## src/rtl/search_genclk_pkg.sv

```systemverilog
// Shared types and ratio helpers for the programmable clock divider.
package search_genclk_pkg;

    typedef enum logic [1:0] {
        IDLE = 2'd0,
        RUN  = 2'd1,
        STOP = 2'd2
    } state_e;

    // Ratios below 2 cannot form a clock with both a high and a low phase.
    function automatic logic [31:0] clamp_ratio(input logic [31:0] n);
        return (n < 32'd2) ? 32'd2 : n;
    endfunction

    function automatic logic [31:0] high_phase(input logic [31:0] n);
        return n - (n >> 1);
    endfunction

endpackage

```

## src/rtl/search_genclk_phase.sv

```systemverilog
// Phase counter and run/stop FSM producing the registered divided clock and its strobes.
module search_genclk_phase
    import search_genclk_pkg::*;
#(
    parameter int CNT_W = 8
) (
    input  logic             clk,
    input  logic             rst,
    input  logic             en_i,
    input  logic [CNT_W-1:0] ratio_i,
    output state_e           state_o,
    output logic             div_clk_o,
    output logic             rise_o,
    output logic             fall_o,
    output logic             boundary_o,
    output logic             fall_edge_o
);

    state_e           state_q, state_d;
    logic [CNT_W-1:0] cnt_q, cnt_d;
    logic             div_clk_q, div_clk_d;
    logic             rise_q, fall_q;

    logic [CNT_W-1:0] high_n;
    logic [CNT_W-1:0] last_n;
    logic [CNT_W-1:0] cnt_inc;
    logic             wrap;

    assign high_n  = CNT_W'(high_phase(32'(ratio_i)));
    assign last_n  = ratio_i - CNT_W'(1);
    assign wrap    = (cnt_q == last_n);
    assign cnt_inc = wrap ? '0 : cnt_q + CNT_W'(1);

    always_ff @(posedge clk) begin
        if (rst) begin
            state_q   <= IDLE;
            cnt_q     <= '0;
            div_clk_q <= 1'b0;
            rise_q    <= 1'b0;
            fall_q    <= 1'b0;
        end else begin
            state_q   <= state_d;
            cnt_q     <= cnt_d;
            div_clk_q <= div_clk_d;
            rise_q    <= div_clk_d & ~div_clk_q;
            fall_q    <= ~div_clk_d & div_clk_q;
        end
    end

    // STOP keeps counting so the period in flight finishes; only its wrap may return to IDLE.
    always_comb begin
        state_d = state_q;
        cnt_d   = cnt_q;
        case (state_q)
            IDLE: begin
                cnt_d   = '0;
                state_d = en_i ? RUN : IDLE;
            end
            RUN: begin
                cnt_d   = cnt_inc;
                state_d = en_i ? RUN : STOP;
            end
            STOP: begin
                cnt_d = cnt_inc;
                if (en_i) state_d = RUN;
                else if (wrap) state_d = IDLE;
                else state_d = STOP;
            end
            default: begin
                cnt_d   = '0;
                state_d = IDLE;
            end
        endcase
    end

    always_comb begin
        div_clk_d = 1'b0;
        if (state_q == IDLE) div_clk_d = en_i;
        else if (state_d != IDLE) div_clk_d = (cnt_d < high_n);
        boundary_o  = (state_q == IDLE) | wrap;
        fall_edge_o = div_clk_q & ~div_clk_d;
    end

    assign state_o   = state_q;
    assign div_clk_o = div_clk_q;
    assign rise_o    = rise_q;
    assign fall_o    = fall_q;

endmodule

```

## src/rtl/search_genclk_div.sv

```systemverilog
// Programmable clock divider with glitch-free ratio change and fall-launched data hand-off.
module search_genclk_div
    import search_genclk_pkg::*;
#(
    parameter int CNT_W       = 8,
    parameter int DATA_W      = 8,
    parameter int DIV_DEFAULT = 2
) (
    input  logic              clk,
    input  logic              rst,
    input  logic              en,
    input  logic [CNT_W-1:0]  div_ratio,
    input  logic              ratio_load,
    output logic              ratio_ack,
    output logic [CNT_W-1:0]  active_ratio,
    input  logic [DATA_W-1:0] data_in,
    input  logic              data_valid,
    output logic              div_clk,
    output logic              div_rise,
    output logic              div_fall,
    output logic [DATA_W-1:0] data_out,
    output logic              data_out_valid,
    output logic              busy,
    output logic [1:0]        dbg_state_o
);

    localparam logic [CNT_W-1:0] RESET_RATIO = CNT_W'(clamp_ratio(32'(DIV_DEFAULT)));

    state_e            phase_state;
    logic              boundary, fall_edge, apply;

    logic [CNT_W-1:0]  active_q, active_d;
    logic [CNT_W-1:0]  pend_q, pend_d;
    logic              pend_full_q, pend_full_d;
    logic              ack_q;
    logic [DATA_W-1:0] hold_q, hold_d;
    logic              hold_full_q, hold_full_d;
    logic [DATA_W-1:0] dout_q, dout_d;
    logic              dvalid_q, dvalid_d;

    search_genclk_phase #(.CNT_W(CNT_W)) u_phase (
        .clk         (clk),
        .rst         (rst),
        .en_i        (en),
        .ratio_i     (active_q),
        .state_o     (phase_state),
        .div_clk_o   (div_clk),
        .rise_o      (div_rise),
        .fall_o      (div_fall),
        .boundary_o  (boundary),
        .fall_edge_o (fall_edge)
    );

    // Only a ratio pending before the boundary edge is applied; a load on that edge waits one period.
    assign apply = pend_full_q & boundary;

    always_comb begin
        active_d    = apply ? pend_q : active_q;
        pend_d      = ratio_load ? CNT_W'(clamp_ratio(32'(div_ratio))) : pend_q;
        pend_full_d = ratio_load | (pend_full_q & ~apply);
        hold_d      = data_valid ? data_in : hold_q;
        hold_full_d = data_valid | (hold_full_q & ~fall_edge);
        dout_d      = dout_q;
        dvalid_d    = dvalid_q;
        if (fall_edge) begin
            dvalid_d = hold_full_q;
            if (hold_full_q) dout_d = hold_q;
        end
    end

    always_ff @(posedge clk) begin
        if (rst) begin
            active_q    <= RESET_RATIO;
            pend_q      <= '0;
            pend_full_q <= 1'b0;
            ack_q       <= 1'b0;
            hold_q      <= '0;
            hold_full_q <= 1'b0;
            dout_q      <= '0;
            dvalid_q    <= 1'b0;
        end else begin
            active_q    <= active_d;
            pend_q      <= pend_d;
            pend_full_q <= pend_full_d;
            ack_q       <= apply;
            hold_q      <= hold_d;
            hold_full_q <= hold_full_d;
            dout_q      <= dout_d;
            dvalid_q    <= dvalid_d;
        end
    end

    assign ratio_ack      = ack_q;
    assign active_ratio   = active_q;
    assign data_out       = dout_q;
    assign data_out_valid = dvalid_q;
    assign busy           = (phase_state != IDLE);
    assign dbg_state_o    = phase_state;

endmodule

```

## config.mk

```make
export PLATFORM = ihp-sg13g2
export DESIGN_NAME = search_genclk_div
export DESIGN_NICKNAME = d
export VERILOG_FILES = /design/src/rtl/search_genclk_pkg.sv /design/src/rtl/search_genclk_phase.sv /design/src/rtl/search_genclk_div.sv
export SDC_FILE = /design/constraint.sdc
export NUM_CORES = 1
export LEC_CHECK = 0
export BUFFER_PORTS_ARGS = -buffer_cell sg13g2_buf_2
export CAP_MARGIN = 20
export CORE_MARGIN = 20
export CORE_UTILIZATION = 50
export CTS_BUF_LIST = sg13g2_buf_8
export DETAILED_ROUTE_END_ITERATION = 8
export GPL_TIMING_DRIVEN = 0
export PLACE_DENSITY = 0.7
export SYNTH_ARGS = -nofsm -noshare
export SYNTH_HDL_FRONTEND = slang
export SYNTH_SLANG_ARGS = --single-unit
export TNS_END_PERCENT = 5
```

## constraint.sdc

```tcl
create_clock -name clk -period 3.1 [get_ports clk]
set_clock_uncertainty 0.2 [all_clocks]
set_input_delay 0.31 -clock clk [delete_from_list [all_inputs] [get_ports clk]]
set_output_delay 0.31 -clock clk [all_outputs]
set_load 0.1 [all_outputs]
```

==> qor.yml, run 1 <==
routing:
  route.detailed.vias_per_inst: 5.50
  total_detailed_routing_wirelength_mm: 10.3
  drc_errors: 0
  routedWlPerCell_um: 21.2
  drtAntennaViolNets: 0
  drt-initial-drc-count: 126
  via_count: 2668
  first_pass_drt_iterations: 4
logic_synthesis:
  synth_mux_area_frac: 0.0437
  post_synthesis_compound_gate_area_fraction: 0.139
  ys_top_cells_by_area: "dfrbpq_1 (44%), a21oi_1 (6.4%), nand2_1 (5.8%), nor2b_1 (5.2%), mux2_1 (4.4%)"
  ys_seq_elements: 49
  top_cell_type_by_total_area_after_synthesis: "dfrbpq_1"
  ys.warnings.count: 1
  post_synth_xor_area_fraction: 0.0377
  synth_comb_area_leader: "simple AND/OR/NAND/NOR gates"
  synth_area_per_cell_um2: 15.2
  postSynthCellCount: 354
  yosys.area_share.simple: 0.278
  yosysSeqAreaShare: 0.445
  post_synth_num_cell_types: 33
  synth_largest_type_area_fraction: 0.445
  post_synth_instance_area_um2: 5400
sta:
  timing.final.max_slew_violations: 0
  max_fanout_violation_count: 0
  layout_worst_path_cycle_share: 0.876
  grt_setup_unrepaired: "no"
  timing.setup.tns_ns: 0
  period_needed_ns: 2.72
  worst_pin_slew_ns: 0.345
  maxSlewHeadroom: 0.862
  number_of_endpoints_with_negative_hold_slack_in_the_final_report: 0
  setup_violating_endpoint_count_in_the_final_report: 0
  maxClockFrequency_mhz: 368
clock_tree:
  tritoncts.num_buffers: 9
  cts_root_buffer: "buf_8"
  tritoncts: "built"
  cts-resized-gates: 0
  clk_pin_slew_worst_paths_ns: 0.03
  cts_hold_repair.buffers: 0
  clockBufferDepth: 2
  insertion_delay_ns: 0.18
  clock_sink_count: 49
  cts-htree-levels: 3
  cts.repair_timing.setup_buffer_count: 0
power_and_ir_drop:
  powerDensity_nw_per_um2: 220
  p_leak_nw: 256
  peak_ir_drop_on_the_vdd_network_mv: 2.49
critical_path:
  critPathSlowestCell: "xor2_1"
  worstSetupPathType: "reg2reg"
  path_buf_inv: 5
  worst_setup_path_start_kind: "flop"
  max_fanout_on_critical_path: 8
  worst-endpoint-arrival_ns: 2.57
  endpoint_kind: "flop"
  largest_incremental_delay_on_the_critical_path_ns: 0.23
  critical-path-top-cell-by-count: "buf_1"
  critical_path.top_delay_family: "buffers and inverters"
  path_cells: "buf_8 -> buf_1 -> xor2_1 -> mux2_1 -> a21oi_1 -> nor4_2 -> buf_8 -> buf_1 -> nor3_1 -> a221oi_1 -> a21o_1 -> a21oi_2 -> buf_1 -> mux2_1"
  worstPathRequired_ns: 2.96
grt:
  overflow: 0
  grt_start_max_net_pins: 9
  grt_pass1_vias: 2791
  global_route_wire_length_before_repair_mm: 16.5
  antenna_found_initial: 0
  overall_global_routing_resource_usage: 0.0711
place:
  final_gp_congestion: 0.519
  io_buffers: 44
  place.detailed.hpwl_mm: 8.21
  place_area_um2: 6310
finish:
  final_common_cell: "buf_2"
  antenna-diode-count: 0
  num-nets-final: 501
  layout-area-overhead-vs-synth_pct: 21.6
  final_design_area_no_fill_um2: 6560
  layout.cells.most_common_list: "buf_2 (54), dfrbpq_1 (49), tiehi (49), nand2_1 (43), a21oi_1 (38)"
  drive_gt1_frac: 0.146
floorplanning:
  fp.dieW_um: 144
  io_pins: 45
  dieHeight_um: 144
  core_um2: 10200
  placementRows: 26
  die_area_um2: 20700
  start_util: 0.530
  nWellTaps: 0
flow_run:
  max_cap_viol_count: 0
run_status:
  outcome: "completed"
hold_path:
  min-delay-path-class: "reg2reg"
==> cell families (layout without fill, tap and decap cells) <==
logic type,Yosys count,in the layout
and+or+nand+nor,169,169
buffers and inverters,35,118
xor gates and xnor gates,14,14
DFF,49,49
muxes,13,13
AOI/OAI and AO/OA,73,73
other,1,49
==> power breakdown <==
part	switching (mW)	internal, mW	total (mW)
Combinational	0.104	0.0550	0.159
Clock	0.170	0.221	0.390
Sequential	0.00917	0.883	0.892
==> flip-flops by register name, indices dropped and copies added (netlist names) <==
register / flops
active_ratio: 8
data_out: 8
hold_q: 8
pend_q: 8
u_phase.cnt_q: 8
u_phase.state_o: 2
data_out_valid: 1
hold_full_q: 1
pend_full_q: 1
ratio_ack: 1
u_phase.div_clk_o: 1
u_phase.fall_o: 1
u_phase.rise_o: 1
==> cells in the mapped netlist <==
cell,count
nand2_1,43
a21o_1,8
and4_1,3
mux2_1,13
or4_1,1
buf_1,10
nor2b_1,31
xor2_1,5
a22oi_1,3
nand4_1,2
nor4_2,2
and2_1,6
tiehi,1
or3_1,4
a21oi_1,38
nand2b_1,23
dfrbpq_1,49
xnor2_1,9
and3_1,1
nand2b_2,1
o21ai_1,14
inv_1,12
nor2_1,26
or2_1,2
and3_2,1
nor3_1,10
buf_8,3
a21oi_2,1
nand3_1,8
nor4_1,3
a221oi_1,9
nand3b_1,2
buf_2,10
==> worst min-delay path, cell delays in order, from the launching register on <==
cell      delay, ns
dfrbpq_1       0.17
nand2_1        0.03
a21oi_1        0.05
==> path summary, 6_finish.rpt <==
check | startpoint | depth (start not counted) | slack (ns) | endpoint
min | pend_q[7]$_SDFFE_PP0P_ | 2 | 0.09 | active_ratio[7]$_SDFFE_PP0P_
min reg2reg | pend_q[7]$_SDFFE_PP0P_ | 2 | 0.09 | active_ratio[7]$_SDFFE_PP0P_
max reg2reg | active_ratio[3]$_SDFFE_PP0P_ | 14 | 0.38 | data_out[4]$_SDFFE_PP0P_
max | active_ratio[3]$_SDFFE_PP0P_ | 14 | 0.38 | data_out[4]$_SDFFE_PP0P_
==> stage by stage <==
step	hold WS, ns	utilization	power (mW)	setup WS [ns]	instances
2_1_floorplan	0.0735	-	1.01	0.766	402
3_3_place_gp	0.0820	0.603	1.05	0.867	446
3_5_place_dp	0.0852	0.619	1.06	0.415	469
4_1_cts	0.0932	0.644	1.45	0.397	485
5_1_grt	0.0977	0.644	1.48	0.183	485
6_report	0.0944	0.644	1.44	0.384	485
==> area by class of cell <==
| class | instances | area, µm² |
|---|---|---|
| Clock inverter | 7 | 38.1 |
| Fill cell | 540 | 3630 |
| Multi-Input combinational cell | 269 | 2690 |
| Tie cell | 49 | 356 |
| Clock buffer | 9 | 212 |
| Timing Repair Buffer | 67 | 566 |
| Inverter | 12 | 65.3 |
| Buffer | 23 | 234 |
| Sequential cell | 49 | 2400 |
==> metal layers <==
layer,up-vias,GRT usage,wire length [µm]
Metal1,1449,-,-
Metal2,1172,0.177,5580
Metal3,45,0.114,4460
Metal4,2,0.000457,234
Metal5,-,0,2
No activity file was read; power rests on OpenSTA's default activity.
==> run 2: changes to the inputs <==
- ABC_AREA: unset -> 1
- PLACE_DENSITY: 0.7 -> 0.71
==> qor.yml, run 2 <==
run_status:
  outcome: "completed"
critical_path:
  worst-endpoint-arrival_ns: 2.27
  endpoint_kind: "flop"
  worstPathRequired_ns: 2.95
  max_fanout_on_critical_path: 8
  worst_setup_path_start_kind: "flop"
  worstSetupPathType: "reg2reg"
sta:
  timing.final.max_slew_violations: 0
  period_needed_ns: 2.42
  number_of_endpoints_with_negative_hold_slack_in_the_final_report: 0
  layout_worst_path_cycle_share: 0.782
  worst_pin_slew_ns: 0.244
  setup_violating_endpoint_count_in_the_final_report: 0
  maxSlewHeadroom: 0.903
  max_fanout_violation_count: 0
  maxClockFrequency_mhz: 413
  grt_setup_unrepaired: "no"
  timing.setup.tns_ns: 0
floorplanning:
  core_um2: 9250
  fp.dieW_um: 138
  die_area_um2: 19100
  start_util: 0.520
  placementRows: 25
  dieHeight_um: 138
  io_pins: 45
  nWellTaps: 0
clock_tree:
  clockBufferDepth: 2
  insertion_delay_ns: 0.17
  cts-htree-levels: 3
  cts_root_buffer: "buf_8"
  cts-resized-gates: 0
  clock_sink_count: 49
  tritoncts.num_buffers: 9
  tritoncts: "built"
  clk_pin_slew_worst_paths_ns: 0.03
  cts_hold_repair.buffers: 0
  cts.repair_timing.setup_buffer_count: 0
power_and_ir_drop:
  powerDensity_nw_per_um2: 255
  fin_total_pwr_mw: 1.50
  p_leak_nw: 234
  peak_ir_drop_on_the_vdd_network_mv: 3.07
finish:
  layout.cells.most_common_list: "inv_1 (55), nand2_1 (51), dfrbpq_1 (49), tiehi (49), buf_2 (42)"
  layout-area-overhead-vs-synth_pct: 22.2
  antenna-diode-count: 0
  drive_gt1_frac: 0.160
  final_design_area_no_fill_um2: 5880
  final_common_cell: "inv_1"
  num-nets-final: 465
  final_util: 0.635
  stdcell_count: 449
logic_synthesis:
  yosysSeqAreaShare: 0.499
  ys_top_cells_by_area: "dfrbpq_1 (50%), nand2_1 (7.7%), a21oi_1 (5.5%), inv_1 (5.4%), o21ai_1 (5.1%)"
  ys_seq_elements: 49
  post_synth_instance_area_um2: 4810
  top_cell_type_by_total_area_after_synthesis: "dfrbpq_1"
  synth_largest_type_area_fraction: 0.499
  yosys.cell_count.top_type: "nand2_1"
  postSynthCellCount: 331
  post_synth_num_cell_types: 26
  synth_area_per_cell_um2: 14.5
  postSynth.topFlopCell: "dfrbpq_1"
  ys.warnings.count: 1
  ys_top_cells_by_count: "nand2_1 (51), dfrbpq_1 (49), inv_1 (48), nor2_1 (31), a21oi_1 (29)"
routing:
  routedWlPerCell_um: 18.1
  drc_errors: 0
  route.detailed.vias_per_inst: 4.85
  drtAntennaViolNets: 0
  first_pass_drt_iterations: 4
  total_detailed_routing_wirelength_mm: 8.14
  via_count: 2179
  drt-initial-drc-count: 99
place:
  io_buffers: 42
  place_area_um2: 5630
  final_gp_congestion: 0.518
  post-place-cells: 433
  place.detailed.hpwl_mm: 6.83
grt:
  grt_pass1_vias: 2290
  antenna_found_initial: 0
  overall_global_routing_resource_usage: 0.0620
  overflow: 0
  global_route_wire_length_before_repair_mm: 13.4
  grt_start_max_net_pins: 9
hold_path:
  min-delay-path-class: "reg2reg"
flow_run:
  max_cap_viol_count: 0
## run 2: cell types whose count changed after synthesis, moves of 6 or more
| cell | before | now |
|---|---|---|
| a221oi_1 | 9 | 0 |
| a21o_1 | 8 | 1 |
| nand2_2 | 0 | 6 |
| nand2b_1 | 23 | 3 |
| nor2b_1 | 31 | 11 |
| buf_2 | 10 | 0 |
| inv_1 | 12 | 48 |
| nand2_1 | 43 | 51 |
| a21oi_1 | 38 | 29 |
| mux2_1 | 13 | 0 |
| nand4_1 | 2 | 10 |
| o21ai_1 | 14 | 27 |
| and2_1 | 6 | 0 |
## run 2: where the power goes
group | internal [mW] | switching, mW
Sequential | 0.896 | 0.0142
Clock | 0.220 | 0.151
Combinational | 0.0624 | 0.154
## run 2: cell type report
cell class	count	area (µm²)
Multi-Input combinational cell	217	1980
Timing Repair Buffer	54	468
Fill cell	520	3380
Buffer	13	142
Clock inverter	7	38.1
Inverter	51	283
Tie cell	49	356
Sequential cell	49	2400
Clock buffer	9	212
## run 2: final timing paths
path | start | to | slack, ns | cells after the start
worst min-delay path | hold_q[5]$_SDFFE_PP0P_ | hold_q[5]$_SDFFE_PP0P_ | 0.09 | 2
worst max-delay path | active_ratio[0]$_SDFFE_PP0P_ | data_out[7]$_SDFFE_PP0P_ | 0.68 | 23
worst min register to register | hold_q[5]$_SDFFE_PP0P_ | hold_q[5]$_SDFFE_PP0P_ | 0.09 | 2
worst max register to register | active_ratio[0]$_SDFFE_PP0P_ | data_out[7]$_SDFFE_PP0P_ | 0.68 | 23
## run 2: per-stage QoR
step / setup WS [ns] / hold slack [ns]
floorplan: 0.736 / 0.0695
finish: 0.677 / 0.0944
global placement: 0.893 / 0.0836
detailed placement: 0.687 / 0.0894
CTS: 0.675 / 0.0904
global route: 0.376 / 0.0916
## run 2: per-layer routing
layer,track usage,vias to the layer above,share of wire,routed length [µm]
Metal1,-,1279,-,-
Metal4,0,0,0.0096,78
Metal5,0,-,0,0
Metal2,0.148,886,0.53,4350
Metal3,0.105,14,0.46,3720
## run 2: logic make-up (layout without fill, tap and decap cells)
group	after synthesis	after routing	share of synthesized area
AOI/OAI and AO/OA	60	60	0.116
other	1	49	0.00151
DFF	49	49	0.499
buffers and inverters	64	134	0.0883
xor gates and xnor gates	16	16	0.0483
and+or+nand+nor	141	141	0.247
## run 2: worst max-delay path, cell delays in order, from the launching register on
cell	delay, ns
dfrbpq_1	0.22
nor2_2	0.11
nand3_1	0.17
nor2_2	0.09
nand3_1	0.10
nand2_1	0.06
nand2_2	0.05
nand2_2	0.05
nor2_2	0.06
nor2_2	0.12
inv_2	0.08
nor3_2	0.11
inv_2	0.05
a22oi_1	0.07
nand2_1	0.07
nand2_1	0.05
nand2_2	0.06
nand2_2	0.04
nand4_1	0.09
buf_4	0.11
buf_1	0.14
nand2_1	0.08
nand2_1	0.06
nor2b_1	0.06
==> run 3: changes to the inputs <==
- PLACE_DENSITY: 0.71 -> 0.74
- clock period: 3.1 -> 2.2 ns (I/O delays scaled with it)
==> qor.yml, run 3 (synthesis results as in run 2) <==
clock_tree:
  tritoncts.num_buffers: 9
  tritoncts: "built"
  insertion_delay_ns: 0.17
  cts_root_buffer: "buf_8"
  clk_pin_slew_worst_paths_ns: 0.03
  clock_sink_count: 49
  cts-htree-levels: 3
  cts_hold_repair.buffers: 0
  clockBufferDepth: 2
critical_path:
  endpoint_kind: "flop"
  worstSetupPathType: "reg2reg"
  max_fanout_on_critical_path: 8
  worst_r2r_path_depth: 21
  worstPathRequired_ns: 2.05
  worst_setup_path_start_kind: "flop"
  worst-endpoint-arrival_ns: 2.16
  r2r_slack_ns: -0.11
  r2r_end: "data_out[7]$_SDFFE_PP0P_"
  r2r-start: "active_ratio[3]$_SDFFE_PP0P_"
floorplanning:
  die_area_um2: 19100
  io_pins: 45
  core_um2: 9250
  dieHeight_um: 138
  start_util: 0.520
  fp.dieW_um: 138
  nWellTaps: 0
  placementRows: 25
sta:
  worst_pin_slew_ns: 0.265
  timing.final.max_slew_violations: 0
  layout_worst_path_cycle_share: 1.05
  period_needed_ns: 2.31
  grt_setup_unrepaired: "yes"
  setup_violating_endpoint_count_in_the_final_report: 11
  number_of_endpoints_with_negative_hold_slack_in_the_final_report: 0
  maxClockFrequency_mhz: 434
  max_fanout_violation_count: 0
  fin_ws_ns: -0.106
  hold-worst-slack_ns: 0.0127
  maxSlewHeadroom: 0.894
finish:
  drive_gt1_frac: 0.216
  layout.cells.most_common_list: "inv_1 (55), tiehi (49), dfrbpq_1 (43), buf_2 (43), nand2_1 (38)"
  final_common_cell: "inv_1"
  antenna-diode-count: 0
  final.fill_count: 471
  final_util: 0.668
  num-nets-final: 484
  layout-area-overhead-vs-synth_pct: 28.6
  final_design_area_no_fill_um2: 6190
grt:
  grt_start_max_net_pins: 9
  overall_global_routing_resource_usage: 0.0656
  grt_pass1_vias: 2398
  global_route_wire_length_before_repair_mm: 14.2
  overflow: 0
  antenna_found_initial: 0
power_and_ir_drop:
  fin_total_pwr_mw: 2.17
  p_leak_nw: 225
  peak_ir_drop_on_the_vdd_network_mv: 7.07
  powerDensity_nw_per_um2: 350
place:
  place.detailed.hpwl_mm: 6.83
  preCtsSetupSlack_ns: -0.200
  place_area_um2: 5640
  io_buffers: 42
  final_gp_congestion: 0.532
routing:
  drc_errors: 0
  first_pass_drt_iterations: 4
  drt-initial-drc-count: 118
  routedWlPerCell_um: 19.1
  total_detailed_routing_wirelength_mm: 8.93
  via_count: 2341
  route.detailed.vias_per_inst: 5.00
  drtAntennaViolNets: 0
run_status:
  outcome: "finished, violations left"
  violations: "negative setup slack"
hold_path:
  min_delay_endpoint: "u_phase.cnt_q[6]$_SDFF_PP0_"
  hold_depth: 2
  min-delay-path-class: "in2reg"
  worstHoldStart: "rst"
flow_run:
  max_cap_viol_count: 0
==> run 3: layout make-up <==
| type | count | area, µm² | share of cell area |
|---|---|---|---|
| clock inverters | 7 | 38.1 | 0.00616 |
| repair buffers | 73 | 684 | 0.111 |
| tie cells | 49 | 356 | 0.0575 |
| inverters | 51 | 283 | 0.0458 |
| flip-flops and latches | 49 | 2410 | 0.390 |
| clock buffers | 9 | 212 | 0.0343 |
| multi-input cells | 217 | 2060 | 0.333 |
| plain buffers | 13 | 142 | 0.0229 |
==> run 3: metrics by stage <==
step / setup TNS [ns] / std cells
floorplan: 0 / 379
global placement: 0 / 421
detailed placement: -1.56 / 433
CTS: -0.0738 / 467
global route: -4.73 / 468
finish: -0.822 / 468
==> run 3: power breakdown <==
group,switching (mW),total [mW],internal (mW)
combinational,0.237,0.350,0.113
sequential,0.0196,1.28,1.26
clock,0.222,0.532,0.310
total,0.478,2.17,1.69
==> run 3: how the worst max path moves through the flow <==
stage	cells after the start	start	end	slack (ns)
2_1_floorplan	20	active_ratio[7]$_SDFFE_PP0P_	data_out[0]$_SDFFE_PP0P_	0.03
3_3_place_gp	22	active_ratio[0]$_SDFFE_PP0P_	data_out[4]$_SDFFE_PP0P_	0.01
3_5_place_dp	21	active_ratio[0]$_SDFFE_PP0P_	data_out[5]$_SDFFE_PP0P_	-0.20
4_1_cts	23	active_ratio[1]$_SDFFE_PP1P_	data_out[4]$_SDFFE_PP0P_	-0.03
5_1_grt	25	active_ratio[0]$_SDFFE_PP0P_	data_out[6]$_SDFFE_PP0P_	-0.31
6_report	21	active_ratio[3]$_SDFFE_PP0P_	data_out[7]$_SDFFE_PP0P_	-0.11
==> run 3: critical path, cell delays in order (launching register included) <==
cell and delay (ns):
dfrbpq_2 0.19, inv_1 0.09, nand3_1 0.17, nor2_2 0.11, nand3_1 0.11, nand2_1 0.07, nand2_2 0.05, nand2_2 0.05
nor2_2 0.06, nor2_2 0.12, nand3b_1 0.20, a22oi_1 0.14, nand2_2 0.06, nand2_2 0.04, nand2_2 0.07, nand2_2 0.04
nand4_1 0.09, buf_4 0.11, buf_16 0.08, nand2_1 0.03, nand2_1 0.05, nor2b_1 0.06
==> run 3: per-layer routing <==
metal | global-route usage | up-vias | share of wire | routed length, µm
Metal3 | 0.103 | 28 | 0.43 | 3860
Metal5 | 0 | - | 0 | 0
Metal4 | 0 | 0 | 0.019 | 167
Metal1 | - | 1315 | - | -
Metal2 | 0.168 | 998 | 0.55 | 4910
==> run 3: repair_timing <==
item / CTS / global route
gates resized for setup: 14 / 15
pin swaps: 9 / 10
endpoints found under the setup margin: 9 / 22
setup buffers: 18 / 1
